File: config.mk
export PLATFORM = ihp-sg13g2
export DESIGN_NAME = vga_sprite_engine
export DESIGN_NICKNAME = d
export VERILOG_FILES = /design/src/rtl/vga_timing_pkg.sv /design/src/rtl/vga_timing_gen.sv /design/src/rtl/vga_sprite_engine.sv
export SDC_FILE = /design/constraint.sdc
export NUM_CORES = 1
export LEC_CHECK = 0
export ABC_CLOCK_PERIOD_IN_PS = 3250
export BUFFER_PORTS_ARGS = -buffer_cell sg13g2_buf_2
export CAP_MARGIN = 20
export CORE_ASPECT_RATIO = 1.2
export CORE_UTILIZATION = 40
export CTS_BUF_LIST = sg13g2_buf_8
export DETAILED_ROUTE_END_ITERATION = 10
export HOLD_SLACK_MARGIN = 0.1
export PLACE_DENSITY = 0.68
export SLEW_MARGIN = 20
export SYNTH_ARGS = -nofsm -noshare
export SYNTH_HDL_FRONTEND = slang
export SYNTH_SLANG_ARGS = --single-unit
export TNS_END_PERCENT = 20
File: constraint.sdc
create_clock -name clk_40M -period 3.25 [get_ports clk_40M]
set_input_delay 0.1625 -clock clk_40M [delete_from_list [all_inputs] [get_ports clk_40M]]
set_output_delay 0.1625 -clock clk_40M [all_outputs]
set_load 0.05 [all_outputs]
File: src/rtl/vga_timing_pkg.sv
// Shared VGA timing defaults, pixel tag record and colour-index expansion
// used by the timing generator and the sprite engine.
package vga_timing_pkg;

    // Default 800x600 @ 60 Hz timing for a 40 MHz pixel clock
    localparam int H_PIXELS_DEF   = 800;
    localparam int H_FRONT_DEF    = 40;
    localparam int H_BACK_DEF     = 88;
    localparam int H_SYNCTIME_DEF = 128;
    localparam int V_LINES_DEF    = 600;
    localparam int V_FRONT_DEF    = 1;
    localparam int V_BACK_DEF     = 23;
    localparam int V_SYNCTIME_DEF = 4;

    // RGB12 layout: {r[3:0], g[3:0], b[3:0]}
    localparam int RGB_CH_W = 4;
    localparam int RGB_W    = 3 * RGB_CH_W;

    // Per-pixel tag carried alongside the ROM access so sync and colour stay aligned
    typedef struct packed {
        logic hs;
        logic vs;
        logic de;
        logic hit;
        logic fs;
    } pix_tag_t;

    // Total clocks (or lines) in one period of a timing axis
    function automatic int timing_period(input int active, input int front,
                                         input int back, input int sync);
        return active + front + back + sync;
    endfunction

    // Each index bit drives one full colour channel: bit2 -> R, bit1 -> G, bit0 -> B
    function automatic logic [RGB_W-1:0] idx_to_rgb12(input logic [2:0] idx);
        return {{RGB_CH_W{idx[2]}}, {RGB_CH_W{idx[1]}}, {RGB_CH_W{idx[0]}}};
    endfunction

endpackage

File: src/rtl/vga_timing_gen.sv
// Horizontal/vertical counters with raw (undelayed) sync, active-area and
// pixel-coordinate decode. Counter order per line: sync, back porch,
// visible, front porch.
module vga_timing_gen
    import vga_timing_pkg::*;
#(
    parameter int H_PIXELS   = H_PIXELS_DEF,
    parameter int H_FRONT    = H_FRONT_DEF,
    parameter int H_BACK     = H_BACK_DEF,
    parameter int H_SYNCTIME = H_SYNCTIME_DEF,
    parameter int V_LINES    = V_LINES_DEF,
    parameter int V_FRONT    = V_FRONT_DEF,
    parameter int V_BACK     = V_BACK_DEF,
    parameter int V_SYNCTIME = V_SYNCTIME_DEF
) (
    input  logic        clk,
    input  logic        rst_n,
    output logic        hs,
    output logic        vs,
    output logic        de,
    output logic [10:0] px,
    output logic [9:0]  py,
    output logic        line_start,
    output logic        frame_start
);

    localparam int H_PERIOD = timing_period(H_PIXELS, H_FRONT, H_BACK, H_SYNCTIME);
    localparam int V_PERIOD = timing_period(V_LINES, V_FRONT, V_BACK, V_SYNCTIME);

    localparam logic [11:0] H_LAST      = 12'(H_PERIOD - 1);
    localparam logic [11:0] H_SYNC_END  = 12'(H_SYNCTIME);
    localparam logic [11:0] H_ACT_START = 12'(H_SYNCTIME + H_BACK);
    localparam logic [11:0] H_ACT_END   = 12'(H_SYNCTIME + H_BACK + H_PIXELS);
    localparam logic [10:0] V_LAST      = 11'(V_PERIOD - 1);
    localparam logic [10:0] V_SYNC_END  = 11'(V_SYNCTIME);
    localparam logic [10:0] V_ACT_START = 11'(V_SYNCTIME + V_BACK);
    localparam logic [10:0] V_ACT_END   = 11'(V_SYNCTIME + V_BACK + V_LINES);

    logic [11:0] hcnt_q, hcnt_d;
    logic [10:0] vcnt_q, vcnt_d;

    // Next counter values: hcnt wraps every line, vcnt steps on each hcnt wrap
    always_comb begin
        hcnt_d = hcnt_q + 12'd1;
        vcnt_d = vcnt_q;
        if (hcnt_q == H_LAST) begin
            hcnt_d = '0;
            vcnt_d = (vcnt_q == V_LAST) ? '0 : vcnt_q + 11'd1;
        end
    end

    // Counter registers, cleared by reset so the next frame starts at (0,0)
    always_ff @(posedge clk) begin
        if (!rst_n) begin
            hcnt_q <= '0;
            vcnt_q <= '0;
        end else begin
            hcnt_q <= hcnt_d;
            vcnt_q <= vcnt_d;
        end
    end

    // Raw decode of the current counter position
    always_comb begin
        hs          = (hcnt_q < H_SYNC_END);
        vs          = (vcnt_q < V_SYNC_END);
        de          = (hcnt_q >= H_ACT_START) && (hcnt_q < H_ACT_END) &&
                      (vcnt_q >= V_ACT_START) && (vcnt_q < V_ACT_END);
        px          = 11'(hcnt_q - H_ACT_START);
        py          = 10'(vcnt_q - V_ACT_START);
        line_start  = (hcnt_q == '0);
        frame_start = (hcnt_q == '0) && (vcnt_q == '0);
    end

endmodule

File: src/rtl/vga_sprite_engine.sv
// VGA timing plus single-sprite renderer. Sprite position is shadowed once
// per frame; ROM address is built from a row base and a column counter;
// sync and colour leave through a common delay of ROM_LAT+2 clocks.
// Build option VGA_SPR_SCALE2X_EN draws the sprite 2x2 replicated.
// frame_start is the frame's (0,0) marker after the same delay, so it
// coincides with the falling edge of vsyncb.
module vga_sprite_engine
    import vga_timing_pkg::*;
#(
    parameter int H_PIXELS   = H_PIXELS_DEF,
    parameter int H_FRONT    = H_FRONT_DEF,
    parameter int H_BACK     = H_BACK_DEF,
    parameter int H_SYNCTIME = H_SYNCTIME_DEF,
    parameter int V_LINES    = V_LINES_DEF,
    parameter int V_FRONT    = V_FRONT_DEF,
    parameter int V_BACK     = V_BACK_DEF,
    parameter int V_SYNCTIME = V_SYNCTIME_DEF,
    parameter int SPR_W      = 200,
    parameter int SPR_H      = 200,
    parameter int ADDR_W     = 17,
    parameter int IDX_W      = 3,
    parameter int ROM_LAT    = 1
) (
    input  logic              clk_40M,
    input  logic              Reset_n,
    input  logic              spr_en,
    input  logic [10:0]       spr_x,
    input  logic [9:0]        spr_y,
    input  logic [RGB_W-1:0]  bg_color,
    output logic [ADDR_W-1:0] rom_addr,
    input  logic [IDX_W-1:0]  rom_data,
    output logic              hsyncb,
    output logic              vsyncb,
    output logic [RGB_W-1:0]  rgb,
    output logic              frame_start
);

`ifdef VGA_SPR_SCALE2X_EN
    localparam int SCALE = 2;
    logic x_sub_q, x_sub_d;
    logic y_sub_q, y_sub_d;
`else
    localparam int SCALE = 1;
`endif

    localparam logic [11:0]       WIN_W    = 12'(SPR_W * SCALE);
    localparam logic [10:0]       WIN_H    = 11'(SPR_H * SCALE);
    localparam logic [ADDR_W-1:0] ROW_STEP = ADDR_W'(SPR_W);
    localparam logic [ADDR_W-1:0] ONE      = ADDR_W'(1);

    logic        hs_s0, vs_s0, de_s0, ls_s0, fs_s0, hit_s0;
    logic [10:0] px_s0;
    logic [9:0]  py_s0;

    vga_timing_gen #(
        .H_PIXELS(H_PIXELS), .H_FRONT(H_FRONT), .H_BACK(H_BACK), .H_SYNCTIME(H_SYNCTIME),
        .V_LINES(V_LINES), .V_FRONT(V_FRONT), .V_BACK(V_BACK), .V_SYNCTIME(V_SYNCTIME)
    ) u_timing (
        .clk(clk_40M), .rst_n(Reset_n), .hs(hs_s0), .vs(vs_s0), .de(de_s0),
        .px(px_s0), .py(py_s0), .line_start(ls_s0), .frame_start(fs_s0)
    );

    logic              shd_en_q, shd_en_d;
    logic [10:0]       shd_x_q, shd_x_d;
    logic [9:0]        shd_y_q, shd_y_d;
    logic [ADDR_W-1:0] row_base_q, row_base_d;
    logic [ADDR_W-1:0] col_q, col_d;
    logic [ADDR_W-1:0] rom_addr_q, rom_addr_d;
    logic              hit_prev_q, hit_prev_d;
    pix_tag_t          tag_q [ROM_LAT+1];
    pix_tag_t          tag_d [ROM_LAT+1];
    pix_tag_t          tag_out;
    logic              hsyncb_q, hsyncb_d, vsyncb_q, vsyncb_d, fs_q, fs_d;
    logic [RGB_W-1:0]  rgb_q, rgb_d;

    // Sprite window test; right/bottom clipping comes from de, no wrap-around
    always_comb begin
        hit_s0 = de_s0 && shd_en_q &&
                 (px_s0 >= shd_x_q) && ({1'b0, px_s0} < ({1'b0, shd_x_q} + WIN_W)) &&
                 (py_s0 >= shd_y_q) && ({1'b0, py_s0} < ({1'b0, shd_y_q} + WIN_H));
    end

    // Frame shadow of the sprite request plus row-base/column address walk
    always_comb begin
        shd_en_d   = shd_en_q;
        shd_x_d    = shd_x_q;
        shd_y_d    = shd_y_q;
        row_base_d = row_base_q;
        col_d      = col_q;
        rom_addr_d = rom_addr_q;
        hit_prev_d = hit_s0;
`ifdef VGA_SPR_SCALE2X_EN
        x_sub_d    = x_sub_q;
        y_sub_d    = y_sub_q;
`endif
        if (ls_s0) begin
            col_d = '0;
`ifdef VGA_SPR_SCALE2X_EN
            x_sub_d = 1'b0;
`endif
        end
        if (hit_s0) begin
            rom_addr_d = row_base_q + col_q;
`ifdef VGA_SPR_SCALE2X_EN
            x_sub_d = ~x_sub_q;
            if (x_sub_q) col_d = col_q + ONE;
`else
            col_d = col_q + ONE;
`endif
        end
        // Falling edge of hit marks the end of a sprite row (including a clipped one)
        if (hit_prev_q && !hit_s0) begin
`ifdef VGA_SPR_SCALE2X_EN
            y_sub_d = ~y_sub_q;
            if (y_sub_q) row_base_d = row_base_q + ROW_STEP;
`else
            row_base_d = row_base_q + ROW_STEP;
`endif
        end
        if (fs_s0) begin
            shd_en_d   = spr_en;
            shd_x_d    = spr_x;
            shd_y_d    = spr_y;
            row_base_d = '0;
`ifdef VGA_SPR_SCALE2X_EN
            y_sub_d    = 1'b0;
`endif
        end
    end

    // Tag delay line: stage 0 enters, tag_q[ROM_LAT] lines up with rom_data
    always_comb begin
        tag_d[0] = '{hs: hs_s0, vs: vs_s0, de: de_s0, hit: hit_s0, fs: fs_s0};
        for (int i = 1; i <= ROM_LAT; i++) tag_d[i] = tag_q[i-1];
        tag_out = tag_q[ROM_LAT];
    end

    // Output stage: colour select and active-low syncs
    always_comb begin
        hsyncb_d = ~tag_out.hs;
        vsyncb_d = ~tag_out.vs;
        fs_d     = tag_out.fs;
        if (tag_out.hit)     rgb_d = idx_to_rgb12(rom_data[2:0]);
        else if (tag_out.de) rgb_d = bg_color;
        else                 rgb_d = '0;
    end

    // All engine state; reset clears every stage and parks syncs inactive
    always_ff @(posedge clk_40M) begin
        if (!Reset_n) begin
            shd_en_q   <= 1'b0;
            shd_x_q    <= '0;
            shd_y_q    <= '0;
            row_base_q <= '0;
            col_q      <= '0;
            rom_addr_q <= '0;
            hit_prev_q <= 1'b0;
`ifdef VGA_SPR_SCALE2X_EN
            x_sub_q    <= 1'b0;
            y_sub_q    <= 1'b0;
`endif
            for (int i = 0; i <= ROM_LAT; i++) tag_q[i] <= '0;
            hsyncb_q   <= 1'b1;
            vsyncb_q   <= 1'b1;
            fs_q       <= 1'b0;
            rgb_q      <= '0;
        end else begin
            shd_en_q   <= shd_en_d;
            shd_x_q    <= shd_x_d;
            shd_y_q    <= shd_y_d;
            row_base_q <= row_base_d;
            col_q      <= col_d;
            rom_addr_q <= rom_addr_d;
            hit_prev_q <= hit_prev_d;
`ifdef VGA_SPR_SCALE2X_EN
            x_sub_q    <= x_sub_d;
            y_sub_q    <= y_sub_d;
`endif
            tag_q      <= tag_d;
            hsyncb_q   <= hsyncb_d;
            vsyncb_q   <= vsyncb_d;
            fs_q       <= fs_d;
            rgb_q      <= rgb_d;
        end
    end

    assign rom_addr    = rom_addr_q;
    assign hsyncb      = hsyncb_q;
    assign vsyncb      = vsyncb_q;
    assign rgb         = rgb_q;
    assign frame_start = fs_q;

endmodule

==> results of run 1 <==
-- flip-flops by register name, indices dropped and copies added (netlist names) --
register         cells
vsyncb               1
shd_x_q             11
row_base_q          14
rgb                 12
frame_start          1
rom_addr            17
tag_out              4
u_timing.vcnt_q     11
fs_d                 1
col_q               17
tag_d                5
u_timing.hcnt_q     12
shd_en_q             1
shd_y_q             10
hsyncb               1
-- cells by family (layout without fill, tap and decap cells) --
logic type | after synthesis | in the layout | share of synthesized area, %
AOI/OAI and AO/OA | 235 | 235 | 16.7
xor gates and xnor gates | 66 | 66 | 6.71
buffers and inverters | 172 | 299 | 9.84
DFF | 118 | 118 | 40.5
muxes | 7 | 7 | 0.889
other | 1 | 118 | 0.0508
and+or+nand+nor | 411 | 411 | 25.4
-- tightest hold or removal path, delay by kind of cell --
family | cells | cell delay, ns
compound gates | 1 | 0.10
buf+inv | 1 | 0.06
simple gates | 1 | 0.06
-- area by class of cell --
type / instances / share of cell area, %
Multi-Input combinational cell: 719 / 41.5
Sequential cell: 118 / 33.8
Inverter: 63 / 2.02
Timing Repair Buffer: 177 / 10.6
Clock inverter: 10 / 0.318
Tie cell: 118 / 5.01
Clock buffer: 49 / 6.76
-- per-stage QoR --
stage                     utilization [%]  setup slack, ns  power, uW  area [sq um]  cells
final                                48.7            0.512       3880         17100   1254
after global routing                 48.7            0.236       4030         17100   1254
after CTS                            48.7            0.502       3910         17100   1254
after global placement               43.3            0.595       2240         15200   1152
after detailed placement             43.3            0.528       2250         15200   1152
after floorplan                         -             1.24       2200         15100   1127
-- worst max-delay path by stage --
stage,endpoint,slack [ns],depth (start not counted)
final,rom_addr[4],0.51,17
after global routing,rom_addr[3],0.24,17
after CTS,rom_addr[4],0.50,17
after detailed placement,rom_addr[4],0.53,17
after global placement,col_q[2],0.60,16
after floorplan,col_q[8],1.24,18
-- synthesized netlist by cell type, drive strengths merged (20+ instances only) --
| cell | count | area share, % |
|---|---|---|
| nor3 | 29 | 1.9 |
| nand3 | 45 | 2.9 |
| nand2 | 89 | 4.6 |
| buf | 109 | 7.4 |
| nand2b | 20 | 1.3 |
| a21oi | 80 | 5.3 |
| nand4 | 22 | 1.7 |
| nor2 | 101 | 5.2 |
| inv | 63 | 2.4 |
| xor2 | 26 | 2.6 |
| dfrbpq | 118 | 40 |
| o21ai | 79 | 5.0 |
| a22oi | 46 | 3.5 |
| xnor2 | 40 | 4.1 |
| and2 | 34 | 2.2 |
-- power breakdown --
part	switching [uW]	internal, uW
combinational	127	95.6
sequential	27.3	2010
clock	511	1110
total	665	3210
-- layer usage --
layer	track usage, %	vias to the layer above	routed length [microns]
Metal1	-	3875	-
Metal2	18.6	3181	15100
Metal3	10.4	110	10400
Metal4	0	0	510
Metal5	0	-	0
==> metrics.cfg, run 1 <==
[outcome]
outcome = finished, violations left
violations = max-fanout violations

[min_path]
hold_start = bg_color[0]
holdPathStages = 3
min_path_type = in -> reg
worstHoldEndpoint = rgb[0]

[grt]
grt_usage_pct = 7.04
grt_max_degree = 17
overflow = 0
first_global_vias = 7037
grt_pass1_wl_mm = 42.7
antenna_found_initial = 0

[cells_and_area]
syn2layout_area_growth_pct = 19.6
n_antenna_cell = 0
fillers = 2065
multiInputGateArea_sq_um = 7090
drive_gt1_share_pct = 11.1
nets = 1285
layout_common_cells = dfrbpq_1 (118), tiehi (118), nor2_1 (99)
seq_area_sq_um = 5780

[sta]
fmax_mhz = 365
slew_headroom_pct = 78.2
finalCritPeriodShare_pct = 84.2
fin_tns_setup_ns = 0
skew_ns = 0.00739
rsz0062_at_grt = false
fanout_violations = 1
hold_slack_ns = 0.128
fin_crit_ns = 2.74
worst_pin_slew_ns = 0.548
hold_viol_final = 0
drv_slew = 0
finalSetupViolCount = 0

[run]
drv_cap = 0

[synthesis]
netlist_instances = 1010
yosys_warnings = 1
ys_seq_elements = 118
ys_seq_area_share_pct = 40.5
ys_types = 38
synth_ff_type = dfrbpq_1
syn_area_per_cell_sq_um = 14.1
syn-cell-area_sq_um = 14300

[power_and_ir_drop]
ir_worst_vdd_mv = 11.7
p_per_area_nw_per_um2 = 227
p_leak_uw = 1.22

[critical_path]
r2r-start = u_timing.hcnt_q[3]
critPathKind = reg -> reg
cp_common_cell = buf_1
worstPathMaxFanout = 8
critPathLaunch = u_timing.hcnt_q[3]
critPathMaxStageDelay_ns = 0.22
cpMaxStageDelayCell = o21ai_1
worst-path-buf-inv = 6
worstSetupStartpointType = register
r2r_cells = 17
crit_required_ns = 3.42
crit_path_end_kind = register
crit_family = compound AO/OA/AOI/OAI gates
reg2reg_slack_ns = 0.51
r2r-end = rom_addr[4]
crit_arrival_ns = 2.91
path_cells = buf_1, a21o_1, buf_1, a21oi_2, nand3b_1, mux2_1, or4_1, a21o_1, a21o_1, a221oi_1, o21ai_1, buf_1, inv_2, buf_1, buf_1, nand2_1, a21oi_1

[placed_design]
port_buffers = 70
gp_congestion = 0.466
hpwl_mm = 19.3

[cts]
cts_tree = done
root_buffer = buf_8
holdBufCountCts = 43
insertion_delay_ns = 0.30
cts_resized = 0
numClockSinks = 118
postCtsSetupBuffers = 0
cts.clk_slew.worst_paths_ns = 0.02
cts.path.max_buffers = 3
cts_buffers = 49
cts.htree.levels = 5

[floorplan]
die_area_sq_um = 50200
fp-row-count = 54
start_util_pct = 40.7
tap_cells = 0
die_x_microns = 208
core-area_sq_um = 35100
die_h_microns = 242
io_pins = 71

[drt]
routed_wl_mm = 26.1
num_vias = 7166
first_pass_iters = 4
remaining_drc_errors = 0
drtIter0Drc = 270
antenna_left = 0
via_per_inst = 5.71
wl_per_cell_microns = 20.8

No activity file was read; power rests on OpenSTA's default activity.
==> run 2, diff against run 1 <==
--- a/config.mk
+++ b/config.mk
@@ -5,7 +5,8 @@
 export SDC_FILE = /design/constraint.sdc
 export NUM_CORES = 1
 export LEC_CHECK = 0
-export ABC_CLOCK_PERIOD_IN_PS = 3250
+export ABC_AREA = 1
+export ABC_CLOCK_PERIOD_IN_PS = 2400
 export BUFFER_PORTS_ARGS = -buffer_cell sg13g2_buf_2
 export CAP_MARGIN = 20
 export CORE_ASPECT_RATIO = 1.2
@@ -13,7 +14,7 @@
 export CTS_BUF_LIST = sg13g2_buf_8
 export DETAILED_ROUTE_END_ITERATION = 10
 export HOLD_SLACK_MARGIN = 0.1
-export PLACE_DENSITY = 0.68
+export PLACE_DENSITY = 0.71
 export SLEW_MARGIN = 20
 export SYNTH_ARGS = -nofsm -noshare
 export SYNTH_HDL_FRONTEND = slang
==> constraint.sdc (replaced) <==
create_clock -name clk_40M -period 2.4 [get_ports clk_40M]
set_input_delay 0.12 -clock clk_40M [delete_from_list [all_inputs] [get_ports clk_40M]]
set_output_delay 0.12 -clock clk_40M [all_outputs]
set_load 0.05 [all_outputs]
==> run 2 against run 1 <==
- the flow still finishes with violations (max-fanout violations)
- hold slack better by 0.11 ns
- first-iteration DRC count is 5.2% lower
- combinational power is 8% higher
- fmax is 28% higher
- critical path depth stayed put
- utilization is 2.4 points higher
- clock power is 36% higher
- design area is 6.8% lower
- largest power group unchanged
- highest routed layer is now Metal5
==> metrics.cfg, run 2 <==
[critical_path]
r2r_cells = 17  ; unchanged
worstSetupStartpointType = register  ; unchanged
worstPathMaxFanout = 8  ; unchanged
critPathLaunch = u_timing.hcnt_q[3]  ; unchanged
r2r-start = u_timing.hcnt_q[3]  ; unchanged
reg2reg_slack_ns = 0.26  ; was 0.51 ns
critPathKind = reg -> reg  ; unchanged
crit_path_end_kind = register  ; unchanged
crit_arrival_ns = 2.31  ; was 2.91 ns
r2r-end = row_base_q[16]  ; was rom_addr[4]
crit_required_ns = 2.58  ; was 3.42 ns

[cts]
cts_tree = done  ; unchanged
cts.path.max_buffers = 3  ; unchanged
postCtsSetupBuffers = 0  ; unchanged
numClockSinks = 118  ; unchanged
cts_buffers = 49  ; unchanged
insertion_delay_ns = 0.30  ; about the same
cts.htree.levels = 5  ; unchanged
cts.clk_slew.worst_paths_ns = 0.02  ; about the same
root_buffer = buf_8  ; unchanged

[drt]
num_vias = 6063  ; was 7166
routed_wl_mm = 21.5  ; was 26.1 mm
first_pass_iters = 4  ; unchanged
remaining_drc_errors = 0  ; unchanged
drtIter0Drc = 256  ; was 270
wl_per_cell_microns = 18.1  ; was 20.8 microns
via_per_inst = 5.09  ; was 5.71
antenna_left = 0  ; unchanged

[cells_and_area]
syn2layout_area_growth_pct = 26.4  ; was 19.6%
final_common_cell = nand2_1
fillers = 1817  ; was 2065
layout_common_cells = nand2_1 (171), inv_1 (134), dfrbpq_1 (118), tiehi (118), a21oi_1 (76)  ; was dfrbpq_1 (118), tiehi (118), nor2_1 (99)
drive_gt1_share_pct = 16.6  ; was 11.1%
n_antenna_cell = 0  ; unchanged
seq_area_sq_um = 5780  ; unchanged
layoutNonFillerInstCount = 1191  ; was 1254
nets = 1222  ; was 1285
multiInputGateArea_sq_um = 5610  ; was 7090 sq um

[outcome]
violations = max-fanout violations  ; unchanged
outcome = finished, violations left  ; unchanged

[min_path]
holdPathStages = 1  ; was 3
hold_start = tag_out[3]  ; was bg_color[0]
worstHoldEndpoint = vsyncb  ; was rgb[0]
min_path_type = reg -> reg  ; was in -> reg

[synthesis]
yosys_warnings = 1  ; unchanged
ys_seq_area_share_pct = 45.9  ; was 40.5%
synthMostInstantiatedCell = nand2_1  ; was dfrbpq_1
ys_seq_elements = 118  ; unchanged
ys_top_cells_by_area = dfrbpq_1 (46%), nand2_1 (9.8%), a21oi_1 (5.5%)  ; was dfrbpq_1 (40%), nor2_1 (5.0%), o21ai_1 (5.0%)
synth_common_cells = nand2_1 (171), inv_1 (124), dfrbpq_1 (118)  ; was dfrbpq_1 (118), nor2_1 (99), nand2_1 (85)
yosysTopAreaCellShare_pct = 45.9  ; was 40.5%
netlist_instances = 895  ; was 1010
ys_types = 32  ; was 38
yosysTopAreaCell = dfrbpq_1  ; unchanged
syn-cell-area_sq_um = 12600  ; was 14300 sq um
synth_ff_type = dfrbpq_1  ; unchanged
syn_area_per_cell_sq_um = 14.1  ; about the same

[sta]
worst_pin_slew_ns = 0.329  ; was 0.548 ns
fmax_mhz = 468  ; was 365 MHz
fin_crit_ns = 2.14  ; was 2.74 ns
drv_slew = 0  ; unchanged
fanout_violations = 1  ; unchanged
skew_ns = 0.00722  ; was 0.00739 ns
fin_tns_setup_ns = 0  ; unchanged
finalSetupViolCount = 0  ; unchanged
hold_viol_final = 0  ; unchanged
slew_headroom_pct = 86.9  ; was 78.2%
rsz0062_at_grt = false  ; unchanged
finalCritPeriodShare_pct = 89.0  ; was 84.2%

[floorplan]
io_pins = 71  ; unchanged
die_area_sq_um = 45200  ; was 50200 sq um
die_x_microns = 197  ; was 208 microns
fp-row-count = 51  ; was 54
core-area_sq_um = 31200  ; was 35100 sq um
die_h_microns = 229  ; was 242 microns
tap_cells = 0  ; unchanged
start_util_pct = 40.4  ; was 40.7%

[grt]
first_global_vias = 6123  ; was 7037
overflow = 0  ; unchanged
antenna_found_initial = 0  ; unchanged
grt_usage_pct = 6.46  ; was 7.04%
grt_pass1_wl_mm = 34.9  ; was 42.7 mm
grt_max_degree = 17  ; unchanged

[placed_design]
gp_congestion = 0.491  ; was 0.466
dp_cells = 1085  ; was 1152
port_buffers = 70  ; unchanged
hpwl_mm = 16.2  ; was 19.3 mm

[run]
drv_cap = 0  ; unchanged

[power_and_ir_drop]
p_leak_uw = 1.04  ; was 1.22 uW
p_per_area_nw_per_um2 = 325  ; was 227 nW/um^2
ir_worst_vdd_mv = 24.0  ; was 11.7 mV
finalPower_uw = 5180  ; was 3880 uW

==> run 2: changes by cell type after synthesis, sizes merged, moves of 13 or more <==
cell / delta
nor2: -22
nand2: +109
and3: -13
inv: +68
and2: -29
a21oi: +14
a22oi: -32
nand4: -20
a221oi: -17
buf: -73
o21ai: -25
xor2: -17
==> run 2: metal layers <==
layer | wire (microns) | global-route usage [%]
Metal5 | 26 | 0
Metal4 | 671 | 0.199
Metal3 | 8870 | 9.92
Metal2 | 12000 | 16.5
==> run 2: report_power, final <==
part / total [uW] / internal [uW] / switching, uW
logic: 241 / 101 / 140
clock network: 2200 / 1500 / 701
registers: 2740 / 2720 / 17.7
total: 5180 / 4320 / 858
==> run 2: kinds of logic after synthesis <==
| family | Yosys count | synth area share (%) |
|---|---|---|
| compound gates | 164 | 12.8 |
| other cells | 1 | 0.0576 |
| xor+xnor | 49 | 5.64 |
| buf+inv | 167 | 9.55 |
| flops | 118 | 45.9 |
| simple gates | 396 | 26.0 |
==> run 2: worst max path at each step <==
stage | end | slack (ns)
final | row_base_q[16] | 0.26
after CTS | row_base_q[15] | 0.25
after detailed placement | row_base_q[15] | 0.27
after global placement | row_base_q[16] | 0.36
after global routing | row_base_q[15] | 0.05
after floorplan | col_q[15] | 0.72
==> run 2: final cells by class <==
| class | instances | area share [%] |
|---|---|---|
| Tie cell | 118 | 5.38 |
| Clock buffer | 49 | 7.26 |
| Clock inverter | 10 | 0.342 |
| Timing Repair Buffer | 156 | 10.9 |
| Inverter | 131 | 4.58 |
| Multi-Input combinational cell | 609 | 35.2 |
| Sequential cell | 118 | 36.3 |
==> run 2: critical path, stage by stage (launching register included) <==
cell,delay [ns]
dfrbpq_1,0.25
nand2_2,0.11
nand2_2,0.08
inv_2,0.04
o21ai_1,0.15
inv_2,0.06
a21oi_1,0.14
inv_1,0.08
a22oi_1,0.08
nand2_1,0.09
nand2_2,0.05
nand2b_2,0.05
a21oi_2,0.07
nand3_1,0.29
nand2_2,0.16
buf_2,0.19
nand2_1,0.07
a21oi_1,0.06
==> run 2: through the flow <==
step | util [%] | instance area, sq um | worst slack [ns] | hold WS, ns
floorplan | - | 13500 | 0.724 | 0.219
global placement | 44.7 | 14000 | 0.359 | 0.229
detailed placement | 44.7 | 14000 | 0.272 | 0.242
CTS | 51.1 | 15900 | 0.253 | 0.244
global route | 51.1 | 15900 | 0.0462 | 0.240
finish | 51.1 | 15900 | 0.264 | 0.243
==> run 2: timing repair <==
item | in CTS | in global routing
gates resized for setup | 0 | 0
hold buffers | 47 | 0
endpoints found under the hold margin | 39 | 0
==> run 3, diff against run 2 <==
--- a/config.mk
+++ b/config.mk
@@ -6,10 +6,8 @@
 export NUM_CORES = 1
 export LEC_CHECK = 0
 export ABC_AREA = 1
-export ABC_CLOCK_PERIOD_IN_PS = 2400
 export BUFFER_PORTS_ARGS = -buffer_cell sg13g2_buf_2
 export CAP_MARGIN = 20
-export CORE_ASPECT_RATIO = 1.2
 export CORE_UTILIZATION = 40
 export CTS_BUF_LIST = sg13g2_buf_8
 export DETAILED_ROUTE_END_ITERATION = 10
==> run 3 against run 2 <==
- the run still ends with max-fanout violations unresolved
- clock-buffer cell count is the same
- wire length grew 5.1%
- setup slack lost 0.012 ns
- critical endpoint is now col_q[2]
- largest cell class unchanged
==> metrics.cfg, run 3 (synthesis results as in run 2) <==
[outcome]
outcome = finished, violations left  ; unchanged
violations = max-fanout violations  ; unchanged

[cts]
root_buffer = buf_8  ; unchanged
cts.clk_slew.worst_paths_ns = 0.03  ; was 0.02 ns
insertion_delay_ns = 0.30  ; about the same
cts_tree = done  ; unchanged
cts.path.max_buffers = 3  ; unchanged
numClockSinks = 118  ; unchanged
cts_resized = 0  ; unchanged
cts.htree.levels = 5  ; unchanged
cts_buffers = 49  ; unchanged

[power_and_ir_drop]
p_per_area_nw_per_um2 = 326  ; was 325 nW/um^2
finalPower_uw = 5200  ; was 5180 uW
p_leak_uw = 1.01  ; was 1.04 uW
ir_worst_vdd_mv = 9.24  ; was 24.0 mV

[sta]
fanout_violations = 1  ; unchanged
rsz0062_at_grt = false  ; unchanged
fmax_mhz = 466  ; was 468 MHz
finalSetupViolCount = 0  ; unchanged
slew_headroom_pct = 89.8  ; was 86.9%
setup_ws_ns = 0.252  ; was 0.264 ns
hold_slack_ns = 0.235  ; was 0.243 ns
drv_slew = 0  ; unchanged
finalCritPeriodShare_pct = 89.5  ; was 89.0%
worst_pin_slew_ns = 0.255  ; was 0.329 ns
fin_tns_setup_ns = 0  ; unchanged
hold_viol_final = 0  ; unchanged
fin_crit_ns = 2.15  ; was 2.14 ns
skew_ns = 0.00831  ; was 0.00722 ns

[floorplan]
die_x_microns = 213  ; was 197 microns
io_pins = 71  ; unchanged
tap_cells = 0  ; unchanged
core-area_sq_um = 30800  ; was 31200 sq um
start_util_pct = 40.9  ; was 40.4%
die_h_microns = 213  ; was 229 microns
die_area_sq_um = 45200  ; about the same
fp-row-count = 46  ; was 51

[drt]
routed_wl_mm = 22.6  ; was 21.5 mm
via_per_inst = 5.07  ; was 5.09
num_vias = 6066  ; was 6063
remaining_drc_errors = 0  ; unchanged
first_pass_iters = 4  ; unchanged
drtIter0Drc = 275  ; was 256
wl_per_cell_microns = 18.9  ; was 18.1 microns
antenna_left = 0  ; unchanged

[grt]
overflow = 0  ; unchanged
grt_max_degree = 17  ; unchanged
grt_pass1_wl_mm = 36.9  ; was 34.9 mm
antenna_found_initial = 0  ; unchanged
grt_usage_pct = 6.89  ; was 6.46%
first_global_vias = 6135  ; was 6123

[cells_and_area]
layout_common_cells = nand2_1 (171), inv_1 (134), dfrbpq_1 (118), tiehi (118), a21oi_1 (76)  ; unchanged
utilization_pct = 51.7  ; was 51.1%
nets = 1227  ; was 1222
drive_gt1_share_pct = 16.2  ; was 16.6%
final_common_cell = nand2_1  ; unchanged
n_antenna_cell = 0  ; unchanged
fillers = 1810  ; was 1817
syn2layout_area_growth_pct = 26.4  ; about the same

[critical_path]
crit_arrival_ns = 2.33  ; was 2.31 ns
worstPathMaxFanout = 8  ; unchanged
crit_required_ns = 2.58  ; about the same
crit_path_end_kind = register  ; unchanged
worstSetupStartpointType = register  ; unchanged
critPathKind = reg -> reg  ; unchanged

[placed_design]
port_buffers = 70  ; unchanged
hpwl_mm = 17.0  ; was 16.2 mm
pre_cts_slack_ns = 0.163  ; was 0.272 ns
gp_congestion = 0.482  ; was 0.491

[run]
drv_cap = 0  ; unchanged

[min_path]
min_path_type = reg -> reg  ; unchanged

run 3: worst max-delay path, stage by stage, from the launching register on:
cell      delay [ns]
dfrbpq_1        0.26
nand2_2         0.12
nand2_2         0.08
inv_2           0.04
o21ai_1         0.15
inv_2           0.07
nand2_2         0.04
xor2_1          0.08
a21oi_1         0.08
nor2b_1         0.12
o21ai_1         0.07
nand2b_2        0.12
a21oi_2         0.07
nand3_1         0.14
buf_2           0.15
buf_1           0.15
buf_1           0.17
nand3_1         0.07
a21oi_1         0.06
run 3: path summary, 6_finish.rpt:
kind                                         start       end  slack [ns]  depth (start not counted)
worst min-delay path                    tag_out[3]    vsyncb        0.24                          1
worst min register to register          tag_out[3]    vsyncb        0.24                          1
worst max register to register  u_timing.hcnt_q[3]  col_q[2]        0.25                         18
worst max-delay path            u_timing.hcnt_q[3]  col_q[2]        0.25                         18
run 3: layout make-up:
| type | count | area, sq um | share of cell area [%] |
|---|---|---|---|
| clock inverters | 10 | 54.4 | 0.342 |
| repair buffers | 161 | 1740 | 10.9 |
| multi-input cells | 609 | 5610 | 35.2 |
| inverters | 131 | 729 | 4.58 |
| tie cells | 118 | 856 | 5.38 |
| clock buffers | 49 | 1160 | 7.25 |
| flip-flops and latches | 118 | 5780 | 36.3 |
run 3: routing by layer:
metal   global-route usage, %  part of all wire, %  routed length (microns)  vias to the layer above
Metal4                 0.0685                  2.0                      463                        0
Metal5                      0                    0                        0                        -
Metal2                   17.6                   56                    12700                     2572
Metal3                   10.7                   42                     9490                       83
Metal1                      -                    -                        -                     3411
run 3: repair_timing:
action / in CTS / in global routing
hold endpoints to repair: 37 / 0
setup buffers: 0 / 1
endpoints found under the setup margin: 0 / 8
hold buffers: 47 / 0
run 3: metrics by stage:
stage / cells / instance area, sq um
global placement: 1089 / 13900
finish: 1196 / 15900
floorplan: 1012 / 13500
detailed placement: 1089 / 13900
global route: 1196 / 15900
CTS: 1195 / 15900
run 3: power breakdown:
| group | internal (uW) | switching, uW | total, uW |
|---|---|---|---|
| clock network | 1500 | 714 | 2220 |
| registers | 2720 | 18.2 | 2740 |
| logic | 102 | 144 | 246 |
